**config.mk**
```make
export PLATFORM = asap7
export DESIGN_NAME = rcv_slicer_mer
export DESIGN_NICKNAME = d
export VERILOG_FILES = /design/src/rtl/rcv_pkg.sv /design/src/rtl/rcv_mer_acc.sv /design/src/rtl/rcv_slicer_mer.sv
export SDC_FILE = /design/constraint.sdc
export NUM_CORES = 1
export LEC_CHECK = 0
export ABC_AREA = 1
export BUFFER_PORTS_ARGS = -buffer_cell BUFx3_ASAP7_75t_R
export CAP_MARGIN = 10
export CORE_UTILIZATION = 64
export CORNER = WC
export CTS_CLUSTER_DIAMETER = 20
export CTS_CLUSTER_SIZE = 14
export DETAILED_ROUTE_END_ITERATION = 10
export PLACE_DENSITY_LB_ADDON = 0.15
export SYNTH_ARGS = -nofsm -noshare
export SYNTH_HDL_FRONTEND = slang
export SYNTH_SLANG_ARGS = --single-unit
```
**constraint.sdc**
```tcl
# times in ps, capacitances in fF
create_clock -name clk -period 1617 [get_ports clk]
set_clock_uncertainty 20 [all_clocks]
set_input_delay 161.7 -clock clk [delete_from_list [all_inputs] [get_ports clk]]
set_output_delay 161.7 -clock clk [all_outputs]
set_load 10 [all_outputs]
```
**src/rtl/rcv_pkg.sv**
```systemverilog
// Shared receive-path definitions for the RRC slicer / MER block.
// Holds the Gray-coded 4-ASK symbol encodings, default ideal levels and
// decision threshold (all 1s17), and the sample / error / square widths.
package rcv_pkg;

  localparam int SAMP_W = 18;
  localparam int ERR_W  = 19;
  localparam int SQ_W   = 2 * ERR_W;

  localparam logic [1:0] SYM_M3 = 2'b00;
  localparam logic [1:0] SYM_M1 = 2'b01;
  localparam logic [1:0] SYM_P1 = 2'b11;
  localparam logic [1:0] SYM_P3 = 2'b10;

  localparam logic signed [SAMP_W-1:0] LVL_LO_DEF = 18'sd16384;
  localparam logic signed [SAMP_W-1:0] LVL_HI_DEF = 18'sd49152;
  localparam logic signed [SAMP_W-1:0] THRESH_DEF = 18'sd32768;

endpackage

```
**src/rtl/rcv_mer_acc.sv**
```systemverilog
// Error-power accumulator for the MER measurement.
// Squares each slicer error, sums the squares over 2^LOG2_N symbols and
// publishes the total on err_pwr with a one-cycle pwr_valid pulse.
// Ports:
//   clk, reset   clock, synchronous active-high reset
//   err          signed 2s17 slicer error (ERR_W bits)
//   err_valid    err carries a new symbol this cycle
//   clear_acc    drop the running measurement and restart it
//   err_pwr      unsigned sum of err^2 (4s34 LSB-aligned), held between updates
//   pwr_valid    one-cycle pulse when err_pwr is updated
module rcv_mer_acc
  import rcv_pkg::*;
#(
  parameter int LOG2_N = 10,
  parameter int ACC_W  = 48
) (
  input  logic             clk,
  input  logic             reset,
  input  logic [ERR_W-1:0] err,
  input  logic             err_valid,
  input  logic             clear_acc,
  output logic [ACC_W-1:0] err_pwr,
  output logic             pwr_valid
);

  logic signed [ERR_W-1:0] err_p1;
  logic signed [SQ_W-1:0]  sq_full_p1;
  logic [SQ_W-1:0]         sq_p2;
  logic                    vld_p2;
  logic [ACC_W-1:0]        acc;
  logic [ACC_W-1:0]        acc_sum;
  logic [LOG2_N-1:0]       sym_cnt;

  assign err_p1     = $signed(err);
  // Both operands are sign-extended to SQ_W before the multiply, so the
  // product is exact and always non-negative.
  assign sq_full_p1 = err_p1 * err_p1;

  // ---- stage p1 -> p2: register the square ----
  always_ff @(posedge clk) begin
    sq_p2 <= sq_full_p1;
  end

  always_ff @(posedge clk) begin
    if (reset) vld_p2 <= 1'b0;
    else       vld_p2 <= err_valid;
  end

  // ---- stage p2 -> p3: accumulate, count symbols, publish ----
  assign acc_sum = acc + ACC_W'(sq_p2);

  always_ff @(posedge clk) begin
    if (reset) begin
      acc       <= '0;
      sym_cnt   <= '0;
      err_pwr   <= '0;
      pwr_valid <= 1'b0;
    end else begin
      pwr_valid <= 1'b0;
      if (clear_acc) begin
        // Clear beats a same-cycle square, including the completing one.
        acc     <= '0;
        sym_cnt <= '0;
      end else if (vld_p2) begin
        if (sym_cnt == '1) begin
          err_pwr   <= acc_sum;
          pwr_valid <= 1'b1;
          acc       <= '0;
          sym_cnt   <= '0;
        end else begin
          acc     <= acc_sum;
          sym_cnt <= sym_cnt + 1'b1;
        end
      end
    end
  end

endmodule

```
**src/rtl/rcv_slicer_mer.sv**
```systemverilog
// Symbol slicer and MER measurement behind the 21-tap receive RRC filter.
// Takes one sample per symbol at a programmable phase, slices it to a
// Gray-coded 4-ASK symbol, outputs the slicer error and accumulates the
// error power over 2^LOG2_N symbols.
// Ports:
//   clk, reset   clock, synchronous active-high reset
//   y_in         signed 1s17 filter output sample
//   sample_en    y_in valid this cycle
//   phase        sample index within the symbol used for the decision
//   clear_acc    abort the current error-power measurement
//   sym_out      sliced Gray symbol, held between decisions
//   sym_valid    one-cycle pulse, sym_out/err_out updated
//   err_out      signed 2s17 slicer error (y - ideal level)
//   err_pwr      sum of err^2 over the last completed measurement
//   pwr_valid    one-cycle pulse, err_pwr updated
module rcv_slicer_mer
  import rcv_pkg::*;
#(
  parameter int                      SPS    = 4,
  parameter int                      CNT_W  = 2,
  parameter logic signed [SAMP_W-1:0] LVL_LO = LVL_LO_DEF,
  parameter logic signed [SAMP_W-1:0] LVL_HI = LVL_HI_DEF,
  parameter logic signed [SAMP_W-1:0] THRESH = THRESH_DEF,
  parameter int                      LOG2_N = 10,
  parameter int                      ACC_W  = 48
) (
  input  logic              clk,
  input  logic              reset,
  input  logic [SAMP_W-1:0] y_in,
  input  logic              sample_en,
  input  logic [CNT_W-1:0]  phase,
  input  logic              clear_acc,
  output logic [1:0]        sym_out,
  output logic              sym_valid,
  output logic [ERR_W-1:0]  err_out,
  output logic [ACC_W-1:0]  err_pwr,
  output logic              pwr_valid
);

  function automatic logic [1:0] slice_sym(input logic signed [SAMP_W-1:0] y);
    if (y >= THRESH)             return SYM_P3;
    else if (y >= 18'sd0)        return SYM_P1;
    else if (y >= -THRESH)       return SYM_M1;
    else                         return SYM_M3;
  endfunction

  function automatic logic signed [SAMP_W-1:0] slice_lvl(input logic signed [SAMP_W-1:0] y);
    if (y >= THRESH)             return LVL_HI;
    else if (y >= 18'sd0)        return LVL_LO;
    else if (y >= -THRESH)       return -LVL_LO;
    else                         return -LVL_HI;
  endfunction

  logic [CNT_W-1:0]         cnt;
  logic                     strobe_p0;
  logic signed [SAMP_W-1:0] y_p0;
  logic signed [SAMP_W-1:0] lvl_p0;
  logic signed [ERR_W-1:0]  err_p0;

  // Compare uses the pre-increment count; a phase change simply moves the
  // compare point, so one symbol may be skipped or repeated.
  assign strobe_p0 = sample_en && (cnt == phase);
  assign y_p0      = $signed(y_in);
  assign lvl_p0    = slice_lvl(y_p0);
  // One guard bit makes the subtraction overflow-free.
  assign err_p0    = $signed({y_p0[SAMP_W-1], y_p0}) - $signed({lvl_p0[SAMP_W-1], lvl_p0});

  // ---- stage p0 -> p1: decision register ----
  always_ff @(posedge clk) begin
    if (reset) begin
      cnt       <= '0;
      sym_out   <= '0;
      err_out   <= '0;
      sym_valid <= 1'b0;
    end else begin
      if (sample_en) begin
        if (cnt == CNT_W'(SPS - 1)) cnt <= '0;
        else                        cnt <= cnt + 1'b1;
      end
      sym_valid <= strobe_p0;
      if (strobe_p0) begin
        sym_out <= slice_sym(y_p0);
        err_out <= err_p0;
      end
    end
  end

  rcv_mer_acc #(
    .LOG2_N (LOG2_N),
    .ACC_W  (ACC_W)
  ) u_mer_acc (
    .clk       (clk),
    .reset     (reset),
    .err       (err_out),
    .err_valid (sym_valid),
    .clear_acc (clear_acc),
    .err_pwr   (err_pwr),
    .pwr_valid (pwr_valid)
  );

endmodule

```
## After elaboration in Yosys (flattened, before gate mapping)

Index checks and enable logic that the tools add are counted.

- Register bits after elaboration: 170
- Bits of input ports: 24
- Output and inout bits: 71
- Word-level logic and storage cells: 37

- Add/sub/neg operators: 4
- Multiply operators: 1
- Magnitude comparators: 3
- Equal/unequal tests: 3
- Mux-type cells: 10
- Bitwise logic cells: 2
- Reduce and logical (&&, ||, !) cells: 4

Operator list:

| cell | count |
|---|---|
| $add 48x38->48 | 1 |
| $mux 48 | 1 |
| $mul 19x19->38 | 1 |
| $mux 18 | 2 |
| $sub 18x18->19 | 1 |
| $ge 18x1->1 const B | 1 |
| $ge 18x16->1 const B | 1 |
| $ge 18x17->1 const B | 1 |
| $mux 16 | 1 |
| $add 10x1->10 const B | 1 |
| $eq 10x10->1 const B | 1 |
| $mux 10 | 1 |
| $mux 2 | 3 |
| $reduce_and 3->1 | 1 |
| $reduce_or 3->1 | 1 |
| $add 2x1->2 const B | 1 |
| $eq 2x2->1 | 1 |
| $eq 2x2->1 const B | 1 |
| $mux 1 | 2 |
| $not 1->1 | 2 |
| $reduce_or 2->1 | 1 |
| $logic_and 1x1->1 | 1 |

## Depth between registers and ports, before layout

Gate-level depths: netlist (run 1).

- Depth in word-level cells: 5
- Mapped depth: 29
- Gate-level depth less buffers: 26

## Cells and area by module

Synthesis (run 1) repeated with hierarchy kept, for this count alone.

- Cells, all modules: 2658
- Area, all modules: 304.197 um^2

By module, submodules not included:

| module | times used | cells an instance | area each (um^2) |
|---|---|---|---|
| rcv_mer_acc | 1 | 2524 | 286.920 |
| rcv_slicer_mer | 1 | 134 | 17.277 |

## Least setup slack after synthesis (run 1)

Ideal clock, no wire load.

- Path kind: register -> register
- From: register err_out[10]
- To: register u_mer_acc.sq_p2[36]
- Data arrival time: 1401.5 ps
- Required time: 1568.6 ps
- Slack: 167.0 ps
- Stages on the path, launching flop included: 23
- Buffers on the path: 2
- Period minus slack after synthesis: 1450.0 ps
- Path through: DFFHQNx1 > BUFx2 > BUFx2 > NOR2x1 > AND2x2 > AO21x1 > INVx1 > FAx1 > INVx1 > FAx1 > FAx1 > INVx1 > FAx1 > INVx1 > FAx1 > INVx1 > NAND2x1 > FAx1 > AND2x2 > AO221x1 > AO21x1 > AO21x1 > XOR2x2

- Cells in the longest elaborated chain, start to end: 1

RTL lines:

| element | line | source |
|---|---|---|
| from (decl) | rcv_slicer_mer.sv:35 | `output logic [ERR_W-1:0] err_out,` |
| from (signal assigned) | rcv_slicer_mer.sv:83 | `err_out <= err_p0;` |
| $mul 19x19->38 | rcv_mer_acc.sv:37 | `assign sq_full_p1 = err_p1 * err_p1;` |
| via u_mer_acc.sq_full_p1[36] | rcv_mer_acc.sv:27 | `logic signed [SQ_W-1:0] sq_full_p1;` |
| to (signal assigned) | rcv_mer_acc.sv:41 | `sq_p2 <= sq_full_p1;` |
| to (decl) | rcv_mer_acc.sv:28 | `logic [SQ_W-1:0] sq_p2;` |

The timed path passes the listed nets, and every way through them passes these cells.
A chain may end at the register's enable or synchronous reset.

## Worst setup path in the final report (run 1)

- From: register err_out[6]
- To: register u_mer_acc.sq_p2[36]

The elaborated chain is that of the path after synthesis.

==> metrics, run 1 <==
slew margin rel.=a little under a quarter; Slew Viols, Final=0; max_cap viols=0; cell count after synthesis=roughly 2600; Power Density=~1300 mW/mm^2; RSZ-0062 raised after global routing=false; Psw=0.000143 W; Worst-Margin Slew=245 ps; Cell Int Power=approximately 0.00026 W; hpwl dp=roughly 4.8 mm; Peak Freq=672 MHz; hold_ws=between 50 and 60 ps; Clock Latency Late Sink=about 120 ps; FP Rows=between 70 and 80; clock power share=around 28%; antenna viol nets, final=0; Setup TNS Final=0 ps; worst r2r src=err_out[6]; root buffer cell=BUFx8; Net Sw Frac=roughly a third; Area Overhead vs Synth=4.75%; Filler cells=roughly 2500; routed length per instance=2.04 um; chip width=about 24 um; post-place setup slack=between 30 and 40 ps; R2R Setup Slk=129 ps; #FFs+latches synth=168; CP Launch Point=err_out[6]; clock slew at reported path FFs=~21 ps; library cells used by synthesis=44; TritonCTS Buffers=17; DR pass1 iterations=4; sequential area share after synthesis=16.5%; Sequential Power Share=a little under a third; WS Path Type=reg2reg; CTS tree=done; Area after DPL=~300 um^2; via count=19900; period utilization=slightly above 90%; M4 wire len=about 720 um; fraction of registers with async set/reset=0%; syn nets=2837; H-tree depth=4; Data arrival, critical path=around 1600 ps; Mapped Area=between 200 and 300 um^2; crit start category=flop; Final setup viols=0; CP Data Required Time=between 1500 and 2000 ps; Bufs on Longest Clock Path=2; DRT Wirelength=roughly 5.7 mm; Worst Setup EP=u_mer_acc.sq_p2[36]; starting density of the core=64.8%; HP Class=in2reg; post-route design area=between 300 and 400 um^2; Critical Path Fanout Max=15; CP endpoint kind=flop; largest net degree at the start of global routing=37; GRT Util Overall=between 10% and 20%; n_diodes=0; port bufs=94; hold violation total from the final report=0; run status=finished clean; post-layout min period=~1500 ps; top_reg_cell synth=DFFHQNx1; M3 Wirelength=about 2.9 mm; Core Region=between 400 and 500 um^2; GRT overflow=0; M2 Wirelength=approximately 2.0 mm; Sink Count=168; reg2reg end=u_mer_acc.sq_p2[36]; # DRC=0; first-pass GRT wire length=~9.2 mm; RePlAce Congestion=0.608; Avg Cell Area, Syn=around 0.11 um^2; Leak=roughly 4300 nW; Yosys warning count=1; io pins=95; layout net count=roughly 2900; combinational share of power=roughly two fifths; share of cells above drive strength 1=between 30% and 40%; die area=553 um^2; vias in the first global route=between 15000 and 20000; Die Y=23.5 um; cts-stage hold buffer count=0; Vias/cell=7.16; Initial DRC Count=457; Final WS setup=between 100 and 150 ps; VDD IR max=1220 uV; Register-to-Register Path Depth=17; final design utilization=between 60 and 70%
==> stage by stage <==
stage / std cells / total power, W
2_1_floorplan: 2587 / 0.000279
3_3_place_gp: 2745 / 0.000294
3_5_place_dp: 2745 / 0.000296
4_1_cts: 2777 / 0.000408
5_1_grt: 2778 / 0.000421
6_report: 2778 / 0.000407
==> kinds of logic after synthesis <==
logic type | Yosys count | synth area share, %
XOR/XNOR | 336 | 18.2
adder cells (fa/ha/maj) | 249 | 16.6
flip-flops | 168 | 16.5
AO/OA/AOI/OAI | 497 | 18.0
buffers and inverters | 740 | 12.5
AND/OR/NAND/NOR | 597 | 18.2
==> repair_timing <==
action	CTS	global route
setup buffers	0	1
resized for setup	0	0
setup endpoints to repair	0	2
==> flip-flops by register name, summed over array words and instances, names as in the netlist, 2 cells and up <==
name	cells
cnt	2
err_out	18
sym_out	2
u_mer_acc.acc	48
u_mer_acc.err_pwr	48
u_mer_acc.sq_p2	37
u_mer_acc.sym_cnt	10
==> area by class of cell <==
class                   instances  area (um^2)  area share, %
multi-input cells            1679          210           67.8
flip-flops and latches        168         49.0           15.8
inverters                     601         26.5           8.56
repair buffers                140         11.6           3.75
clock buffers                  21         6.23           2.01
well taps                     158         4.61           1.49
clock inverters                11         1.95          0.630
==> worst min-delay path by stage <==
stage                                     from                   end  slack [ps]  depth (start not counted)
final                                  y_in[8]            err_out[8]          57                          2
after global routing                   y_in[8]            err_out[8]          47                          2
after CTS                              y_in[8]            err_out[8]          47                          2
after detailed placement  u_mer_acc.err_pwr[6]  u_mer_acc.err_pwr[6]          59                          1
after global placement    u_mer_acc.sym_cnt[9]  u_mer_acc.sym_cnt[9]          57                          1
after floorplan           u_mer_acc.err_pwr[6]  u_mer_acc.err_pwr[6]          56                          1
==> cells in the final DEF (no fill, tap or decap), types with 3 or more instances in the layout <==
master	synthesis	final
AOI22x1	3	3
AOI221x1	3	3
AO22x1	35	35
INVx2	4	8
NOR2x1	222	222
AO21x1	146	146
OR2x2	18	18
AOI21x1	84	84
MAJx2	23	23
OA21x2	106	106
BUFx2	130	43
XNOR2x2	36	36
AO221x1	7	7
NAND2x1	89	89
XOR2x2	298	298
BUFx3	5	98
NOR3x1	3	3
DFFHQNx1	168	166
AO32x1	55	55
AND3x1	52	52
INVx5	1	5
INVx1	594	590
NOR2x2	4	4
OA211x2	6	6
NAND3x1	10	10
OAI21x1	48	48
INVx3	1	3
FAx1	226	226
OR3x1	32	32
BUFx16f	0	16
NAND2x2	3	3
AND2x2	155	155
==> cells in the mapped netlist (6+ instances only) <==
| cell | n | area, um^2 |
|---|---|---|
| XOR2x2 | 298 | 47.8 |
| NAND2x1 | 89 | 7.79 |
| INVx1 | 594 | 26.0 |
| XNOR2x2 | 36 | 5.77 |
| OR2x2 | 18 | 1.57 |
| NAND3x1 | 10 | 1.60 |
| NOR2x1 | 222 | 19.4 |
| AOI21x1 | 84 | 9.80 |
| AO32x1 | 55 | 6.42 |
| AO21x1 | 146 | 12.8 |
| AO22x1 | 35 | 4.59 |
| OA21x2 | 106 | 10.8 |
| DFFHQNx1 | 168 | 49.0 |
| OAI21x1 | 48 | 5.60 |
| OR3x1 | 32 | 2.80 |
| FAx1 | 226 | 46.1 |
| AO221x1 | 7 | 1.02 |
| AND2x2 | 155 | 13.6 |
| MAJx2 | 23 | 3.02 |
| BUFx2 | 130 | 9.48 |
| AND3x1 | 52 | 4.55 |
| OA211x2 | 6 | 0.700 |
==> power by group through the flow <==
stage | logic (W) | registers, W | clock network, W
floorplan | 0.000157 | 0.000122 | 0
global placement | 0.000169 | 0.000125 | 0
detailed placement | 0.000171 | 0.000125 | 0
CTS | 0.000171 | 0.000122 | 0.000115
global route | 0.000179 | 0.000123 | 0.000119
finish | 0.000171 | 0.000122 | 0.000114
==> worst max-delay path, cell delays in order (launching register included) <==
cell and delay, ps:
DFFHQNx1 136, NOR2x2 83, NOR2x2 32, NAND2x1 24
XOR2x2 90, AO32x1 138, FAx1 184, FAx1 96
INVx1 37, FAx1 107, FAx1 166, FAx1 94
BUFx3 48, AND2x2 34, AO221x1 43, AO21x1 34
AO21x1 35, XOR2x2 48
==> per-layer routing <==
metal,global-route usage (%),vias up,part of all wire (%)
M5,2.27,13,1.8
M2,29.6,10900,34
M4,3.26,135,13
M1,-,7442,-
M6,0,0,0.11
M7,0,-,0
M3,26.8,1427,51
No activity file was read; power rests on OpenSTA's default activity.
==> inputs of run 2 (changes only) <==
--- a/config.mk
+++ b/config.mk
@@ -10,6 +10,7 @@
 export CAP_MARGIN = 10
 export CORE_UTILIZATION = 64
 export CORNER = WC
+export CTS_BUF_LIST = BUFx2_ASAP7_75t_R BUFx4_ASAP7_75t_R BUFx8_ASAP7_75t_R
 export CTS_CLUSTER_DIAMETER = 20
 export CTS_CLUSTER_SIZE = 14
 export DETAILED_ROUTE_END_ITERATION = 10
==> run 2 against run 1 <==
Fmax hardly changed. Clock-buffer cell count is 3 lower. Die area stayed put. Utilization is 0.65 points lower. Combinational power hardly changed. Wire length hardly changed. Register-to-register slack hardly changed. First-iteration DRC count is 12% lower. Cell count stayed put. Critical path depth stayed put. Via count hardly changed. Critical path type unchanged.
==> metrics, run 2 (same netlist as run 1, synthesis figures left out) <==
layout net count=2857 (unchanged); largest net degree at the start of global routing=37 (unchanged); DRT Wirelength=5.68 mm (about the same); Top delay family on crit path=adder cells (unchanged); buffers plus inverters on the worst setup path=2 (unchanged); Critical Path Fanout Max=15 (unchanged); crit start category=flop (unchanged); Hold Path Origin=u_mer_acc.err_pwr[6] (was y_in[8]); Hold Path Depth=1 (was 2); run status=finished clean (unchanged); RePlAce Congestion=0.608 (unchanged); most frequent CP cell=FAx1 (unchanged); Data arrival, critical path=1549 ps (was 1562 ps); antenna viol nets, final=0 (unchanged); Finished Layout Cells=2778 (unchanged); Vias/cell=7.16 (about the same); R2R Setup Slk=129 ps (about the same); Peak Freq=672 MHz (about the same); Leak=4240 nW (was 4310 nW); Hold Path End=u_mer_acc.err_pwr[6] (was err_out[8]); routed length per instance=2.04 um (about the same); vias in the first global route=18700 (about the same); Initial DRC Count=400 (was 457); share of cells above drive strength 1=32.0% (unchanged); chip width=23.5 um (unchanged); post-place setup slack=33.8 ps (unchanged); worst path cell trace=NOR2x2 > NOR2x2 > NAND2x1 > XOR2x2 > AO32x1 > FAx1 > FAx1 > INVx1 > FAx1 > FAx1 > FAx1 > BUFx3 > AND2x2 > AO221x1 > AO21x1 > AO21x1 > XOR2x2 (unchanged); placed instance count=2745 (unchanged); n_diodes=0 (unchanged); io pins=95 (unchanged); Critical Path Max Stage Delay=184 ps (about the same); max_cap viols=0 (unchanged); H-tree depth=4 (unchanged); Final WS setup=129 ps (about the same); CP Data Required Time=1678 ps (was 1690 ps); Power Density=1190 mW/mm^2 (was 1310 mW/mm^2); port bufs=94 (unchanged); hold violation total from the final report=0 (unchanged); WS Path Type=reg2reg (unchanged); Die Y=23.5 um (unchanged); Register-to-Register Path Depth=17 (unchanged); post-layout min period=1488 ps (about the same); FP Rows=79 (unchanged); die area=553 um^2 (unchanged); Final setup viols=0 (unchanged); slew margin rel.=23.2% (was 23.5%); first-pass GRT wire length=9.23 mm (was 9.24 mm); CTS tree=done (unchanged); CP endpoint kind=flop (unchanged); GRT Util Overall=12.8% (about the same); Slew Viols, Final=0 (unchanged); Area Overhead vs Synth=3.74% (was 4.75%); via count=19900 (about the same); RSZ-0062 raised after global routing=false (unchanged); Setup TNS Final=0 ps (unchanged); Area after DPL=302 um^2 (unchanged); Sink Count=168 (unchanged); commonest non-fill, non-tap cell in the layout=INVx1 (unchanged); clock slew at reported path FFs=29 ps (was 21 ps); root buffer cell=BUFx8 (unchanged); worst r2r src=err_out[6] (unchanged); top flop regs=u_mer_acc.acc (48), u_mer_acc.err_pwr (48), u_mer_acc.sq_p2 (37) (unchanged); # DRC=0 (unchanged); period utilization=92.0% (was 92.1%); Core Region=457 um^2 (unchanged); starting density of the core=64.8% (unchanged); DR pass1 iterations=4 (unchanged); post-route design area=307 um^2 (was 310 um^2); most frequent cells in the layout=INVx1, XOR2x2, FAx1 (unchanged); Worst-Margin Slew=246 ps (was 245 ps); GRT overflow=0 (unchanged); reg2reg end=u_mer_acc.sq_p2[36] (unchanged); Clock Latency Late Sink=100 ps (was 119 ps); TritonCTS Buffers=17 (unchanged); hold_ws=59.6 ps (was 57.5 ps); hpwl dp=4.76 mm (unchanged); HP Class=reg2reg (was in2reg); Bufs on Longest Clock Path=2 (unchanged); VDD IR max=859 uV (was 1220 uV); CP max stage cell=FAx1 (unchanged)
==> run 2: area by class of cell <==
type,count,area (um^2)
fillers,2536,150
multi-input cells,1679,210
clock buffers,18,3.05
well taps,158,4.61
flip-flops and latches,168,49.0
repair buffers,140,11.6
inverters,601,26.5
clock inverters,14,2.16
==> run 2: report_power, final <==
| part | switching (W) | internal, W |
|---|---|---|
| clock | 0.0000399 | 0.0000325 |
| combinational | 0.0000881 | 0.0000788 |
| sequential | 0.00000917 | 0.000112 |
| total | 0.000137 | 0.000223 |
==> run 2: how the worst max path moves through the flow <==
stage	start	to	depth (start not counted)
2_1_floorplan	err_out[10]	u_mer_acc.sq_p2[36]	22
3_3_place_gp	err_out[17]	u_mer_acc.sq_p2[36]	16
3_5_place_dp	err_out[17]	u_mer_acc.sq_p2[36]	16
4_1_cts	err_out[6]	u_mer_acc.sq_p2[36]	16
5_1_grt	err_out[17]	u_mer_acc.sq_p2[36]	17
6_report	err_out[6]	u_mer_acc.sq_p2[36]	17
==> run 2: per-layer routing <==
layer	vias to the layer above	wire, um	GRT usage [%]
M7	-	0	0
M6	0	2	0
M5	6	110	2.39
M4	129	706	3.27
M3	1406	2870	26.7
M2	10900	1990	29.8
M1	7442	-	-
==> run 2: stage by stage <==
| stage | utilization (%) | power (W) |
|---|---|---|
| after floorplan | - | 0.000279 |
| after global placement | 66.0 | 0.000294 |
| after detailed placement | 66.0 | 0.000296 |
| after CTS | 67.2 | 0.000367 |
| after global routing | 67.2 | 0.000379 |
| final | 67.2 | 0.000365 |
==> run 2: repair_timing <==
| action | CTS | global route |
|---|---|---|
| setup endpoints to repair | 0 | 2 |
| resized for setup | 0 | 0 |
| hold buffers | 0 | 0 |
| setup buffers | 0 | 1 |
